$ cat src/rtl/channel_in_group_acc.sv
// Accumulates per-lane adder-tree partial sums across channel-in groups and
// emits one full convolution sum per output pixel, then a done pulse.
module channel_in_group_acc #(
    parameter int LANES = 8,
    parameter int IN_W  = 32,
    parameter int ACC_W = IN_W + 8,
    parameter int CNT_W = 16
) (
    input  logic                   clk,
    input  logic                   rst_n,
    input  logic                   start,
    input  logic [CNT_W-1:0]       group_num,
    input  logic [CNT_W-1:0]       pixel_num,
    input  logic                   data_in_valid,
    input  logic [LANES*IN_W-1:0]  data_in,
    output logic                   data_out_valid,
    output logic [LANES*ACC_W-1:0] data_out,
    output logic                   busy,
    output logic                   done
);

    typedef enum logic [1:0] {S_IDLE, S_ACC, S_DONE} state_e;

    state_e               state_q, state_d;
    logic [CNT_W-1:0]     grp_max_q, grp_max_d;
    logic [CNT_W-1:0]     pix_max_q, pix_max_d;
    logic [CNT_W-1:0]     group_cnt_q, group_cnt_d;
    logic [CNT_W-1:0]     pixel_cnt_q, pixel_cnt_d;
    logic [LANES*ACC_W-1:0] acc_q, acc_d;
    logic [LANES*ACC_W-1:0] data_out_q, data_out_d;
    logic                 data_out_valid_q, data_out_valid_d;
    logic [LANES*ACC_W-1:0] sum;

    function automatic logic [ACC_W-1:0] sext(input logic [IN_W-1:0] x);
        return {{(ACC_W-IN_W){x[IN_W-1]}}, x};
    endfunction

    // The first group of a pixel overwrites the accumulator, so no clear cycle is needed.
    always_comb begin
        sum = '0;
        for (int p = 0; p < LANES; p++) begin
            if (group_cnt_q == '0)
                sum[p*ACC_W +: ACC_W] = sext(data_in[p*IN_W +: IN_W]);
            else
                sum[p*ACC_W +: ACC_W] = acc_q[p*ACC_W +: ACC_W] + sext(data_in[p*IN_W +: IN_W]);
        end
    end

    always_comb begin
        state_d          = state_q;
        grp_max_d        = grp_max_q;
        pix_max_d        = pix_max_q;
        group_cnt_d      = group_cnt_q;
        pixel_cnt_d      = pixel_cnt_q;
        acc_d            = acc_q;
        data_out_d       = data_out_q;
        data_out_valid_d = 1'b0;
        case (state_q)
            S_IDLE: begin
                if (start) begin
                    grp_max_d   = (group_num == '0) ? '0 : group_num - CNT_W'(1);
                    pix_max_d   = (pixel_num == '0) ? '0 : pixel_num - CNT_W'(1);
                    group_cnt_d = '0;
                    pixel_cnt_d = '0;
                    state_d     = S_ACC;
                end
            end
            S_ACC: begin
                if (data_in_valid) begin
                    acc_d = sum;
                    if (group_cnt_q == grp_max_q) begin
                        data_out_d       = sum;
                        data_out_valid_d = 1'b1;
                        group_cnt_d      = '0;
                        if (pixel_cnt_q == pix_max_q) begin
                            pixel_cnt_d = '0;
                            state_d     = S_DONE;
                        end else begin
                            pixel_cnt_d = pixel_cnt_q + CNT_W'(1);
                        end
                    end else begin
                        group_cnt_d = group_cnt_q + CNT_W'(1);
                    end
                end
            end
            S_DONE:  state_d = S_IDLE;
            default: state_d = S_IDLE;
        endcase
    end

    always_ff @(posedge clk or negedge rst_n) begin
        if (!rst_n) begin
            state_q          <= S_IDLE;
            grp_max_q        <= '0;
            pix_max_q        <= '0;
            group_cnt_q      <= '0;
            pixel_cnt_q      <= '0;
            acc_q            <= '0;
            data_out_q       <= '0;
            data_out_valid_q <= 1'b0;
        end else begin
            state_q          <= state_d;
            grp_max_q        <= grp_max_d;
            pix_max_q        <= pix_max_d;
            group_cnt_q      <= group_cnt_d;
            pixel_cnt_q      <= pixel_cnt_d;
            acc_q            <= acc_d;
            data_out_q       <= data_out_d;
            data_out_valid_q <= data_out_valid_d;
        end
    end

    // done coincides with the final data_out_valid because DONE follows the last beat.
    assign data_out_valid = data_out_valid_q;
    assign data_out       = data_out_q;
    assign busy           = (state_q == S_ACC);
    assign done           = (state_q == S_DONE);

endmodule

$ cat config.mk
export PLATFORM = asap7
export DESIGN_NAME = channel_in_group_acc
export DESIGN_NICKNAME = d
export VERILOG_FILES = /design/src/rtl/channel_in_group_acc.sv
export SDC_FILE = /design/constraint.sdc
export NUM_CORES = 2
export LEC_CHECK = 0
export CELL_PAD_IN_SITES_DETAIL_PLACEMENT = 1
export CELL_PAD_IN_SITES_GLOBAL_PLACEMENT = 1
export CORE_ASPECT_RATIO = 1.5
export CORE_MARGIN = 2
export CORE_UTILIZATION = 45
export CORNER = TC
export DETAILED_ROUTE_END_ITERATION = 12
export DONT_BUFFER_PORTS = 1
export PLACE_DENSITY_LB_ADDON = 0.1
export SYNTH_ARGS = -nofsm -noshare
export SYNTH_HDL_FRONTEND = slang
export SYNTH_SLANG_ARGS = --single-unit
$ cat constraint.sdc
# times in ps, capacitances in fF
create_clock -name clk -period 490 [get_ports clk]
set_input_delay 49 -clock clk [delete_from_list [all_inputs] [get_ports clk]]
set_output_delay 49 -clock clk [all_outputs]
set_load 5 [all_outputs]
==> flow_summary.json <==
{
  "portBuffers": 0,
  "clk_pin_slew_ps": 18,
  "syn_area_um2": 970.8,
  "layout_min_cycle_time_ps": 492.7,
  "crit_chain": "INVx2 -> AND2x4 -> FAx1 -> INVx1 -> MAJx2 -> AO221x1 -> AO31x2 -> AO32x1 -> OR3x1 -> AO21x2 -> AO22x2 -> OR5x1 -> OA211x2 -> OA211x2",
  "p_total_w": 0.01453,
  "async_reset_ff_share_pct": 100.0,
  "final_cell_mix": "BUFx2 (955), INVx1 (879), AND2x2 (832)",
  "rr_startpoint": "acc_q[240]",
  "layout.cells.non_filler": 9842,
  "routed-via-count": 79700,
  "synth_cell_types": 45,
  "cp_common_cell": "OA211x2",
  "grt.total_usage_pct": 14.01,
  "ys_ff_latch": 707,
  "r2r-end": "acc_q[272]",
  "tns_ps": -4.176,
  "wl_m3_mm": 16.81,
  "hold_class": "in2async",
  "routed-wl-m4_mm": 3.227,
  "path_class": "reg2reg",
  "syn2layout_area_growth_pct": 14.13,
  "p_int_w": 0.008701,
  "wirelength_m2_mm": 10.07,
  "grt_pass1_wl_mm": 44.82,
  "clock_path_buffers": 3,
  "synth-main-ff-cell": "DFFASRHQNx1",
  "clock-sinks": 707,
  "r2r_slack_ps": -3,
  "setup_viol": 2,
  "maxCapViolCount": 0,
  "crit_required_ps": 580,
  "wl_per_cell_um": 3.159,
  "start_kind": "register",
  "cts.htree.levels": 2,
  "cts_tree": "done",
  "status": "finished with violations",
  "drt_iter0_markers": 1605,
  "wl_mm": 31.09,
  "layout_setup_ws_ps": -2.709,
  "drv_slew": 16,
  "hold_ws_ps": 16.60,
  "placed_cells": 8763,
  "tightest_slew_ps": 331.4,
  "worstRegToRegCells": 14,
  "diodes": 0,
  "start_util_pct": 45.23,
  "rows": 210,
  "combPwrFrac_pct": 70.0,
  "grt_pass1_vias": 74160,
  "p_leak_nw": 855.0,
  "p_clk_share_pct": 11.8,
  "core_um2": 2146,
  "yosys_warnings": 1,
  "drcViolationCount": 0,
  "die_y_um": 60.89,
  "grt_max_degree": 156,
  "cts_root_buffer": "BUFx16f",
  "power_density_nw_per_um2": 13110,
  "clock_skew_ps": 11.98,
  "ys_seq_area_share_pct": 27.61,
  "nets": 9580,
  "vdd_drop_max_mv": 7.691,
  "die_w_um": 41.92,
  "postSynthCellCount": 7769,
  "seq_power_share_pct": 18.2,
  "drt-pass1-iter-count": 4,
  "slowest_delay_ps": 64,
  "dp_hpwl_mm": 22.21,
  "swShare_pct": 40.11,
  "fin_crit_sh_pct": 100.6,
  "clkLatencyLatePin_ps": 99,
  "violations": "max-slew violations, negative setup slack",
  "grt_setup_unrepaired": "true",
  "gp_congestion": 0.6027,
  "final_common_cell": "BUFx2",
  "dieArea_um2": 2552,
  "fmax_ghz": 2.030,
  "cp_max_fo": 3,
  "vias_per_cell": 8.098,
  "critical_path_arrival_ps": 582,
  "cp-end-kind": "register",
  "io_pins": 615,
  "cts-buffers-inserted": 44,
  "drive_above_1_share_pct": 43.68,
  "avgSynthCellArea_um2": 0.1250,
  "ant_nets": 0,
  "p_switching_w": 0.005827,
  "final-hold-violation-count": 0,
  "worst_path_max_delay_cell": "DFFASRHQNx1",
  "slew_headroom_pct": -3.571,
  "grt_overflow": 0
}
per-layer routing:
layer | track usage [%] | up-vias | share of wire, %
M7 | 0 | - | 0
M6 | 0 | 0 | 0
M4 | 4.199 | 562 | 10
M3 | 32.60 | 4163 | 54
M1 | - | 28850 | -
M2 | 27.83 | 46120 | 32
M5 | 2.624 | 2 | 3.1
worst max path at each step:
| stage | from | to | slack [ps] |
|---|---|---|---|
| floorplan | acc_q[240] | acc_q[272] | -1 |
| global placement | acc_q[0] | data_out[32] | 4 |
| detailed placement | acc_q[280] | acc_q[308] | 0.4 |
| CTS | acc_q[240] | acc_q[272] | -3 |
| global route | acc_q[240] | acc_q[272] | -18 |
| finish | acc_q[240] | acc_q[272] | -3 |
cells in the mapped netlist, types with 10 or more instances:
cell           n  share of area [%]
INVx1        886                4.0
AND2x2       839                7.6
DFFASRHQNx1  707                 28
XNOR2x2      667                 11
AO21x1       641                5.8
OA21x2       562                5.9
NAND2x1      534                4.8
BUFx2        427                3.2
AND3x1       343                3.1
OA211x2      266                3.2
AOI21x1      260                3.1
OR3x1        241                2.2
NOR2x1       165                1.5
OR2x2        134                1.2
MAJx2        126                1.7
OAI21x1      120                1.4
AND4x1       102                1.1
OR4x1         76               0.80
AO22x1        73               0.99
AO221x1       70                1.1
OAI22x1       67                1.0
AOI211x1      61                1.1
AO32x1        59               0.71
XOR2x2        58               0.96
NOR3x1        49               0.81
OA31x2        45                1.0
OR5x1         32               0.38
AO31x2        29               0.70
AOI22x1       27               0.41
AND5x1        22               0.26
NAND3x1       18               0.30
OA22x2        18               0.27
AO211x2       10               0.24
final cells by class:
type | count | area [um2]
fill | 15290 | 1038
multi-input combinational | 5744 | 633.6
sequential | 707 | 268.0
timing repair buffer | 1189 | 96.07
inverter | 887 | 38.94
tie | 707 | 30.92
clock buffer | 53 | 20.59
tap | 526 | 15.34
clock inverter | 29 | 4.491
registers in the layout (all words and copies together), names as in the netlist:
name / flops
state_q: 2
pix_max_q: 16
data_out_valid: 1
grp_max_q: 16
acc_q: 320
data_out: 320
pixel_cnt_q: 16
group_cnt_q: 16
worst max-delay path, delay by kind of cell, from the launching register on:
family	cells	cell delay, ps
AO/OA/AOI/OAI	7	230
adder cells (fa/ha/maj)	2	59
buffers and inverters	2	33
AND/OR/NAND/NOR	3	95
flip-flops	1	64
kinds of logic (layout without fill, tap and decap cells):
family,after synthesis,count (layout),synth area share [%]
buf+inv,1317,2158,7.233
compound gates,2329,2329,27.33
simple gates,2556,2556,23.97
flops,707,707,27.61
other cells,1,707,0.004506
xor+xnor,725,725,11.98
fa+ha+maj,134,134,1.871
power groups by stage:
stage	Sequential [W]	Combinational, W	Clock, W
after floorplan	0.00244	0.00842	0
after global placement	0.00266	0.00916	0
after detailed placement	0.00267	0.00925	0
after CTS	0.00264	0.0101	0.00173
after global routing	0.00268	0.0106	0.00178
final	0.00264	0.0102	0.00172
per-stage QoR:
stage / setup slack, ps / area (um2) / util [%]
floorplan: -1.434 / 1002 / -
global placement: 4.344 / 1007 / 46.90
detailed placement: 0.3745 / 1007 / 46.90
CTS: -2.882 / 1103 / 51.37
global route: -17.95 / 1108 / 51.62
finish: -2.709 / 1108 / 51.62
what timing repair did:
action                     4_1_cts  5_1_grt
setup endpoints to repair        7      152
pin swaps                        4       55
hold endpoints to repair       784        5
cloned                           0        1
setup buffers                    5       30
hold buffers                   966        3
(Power assumes the default switching activity.)
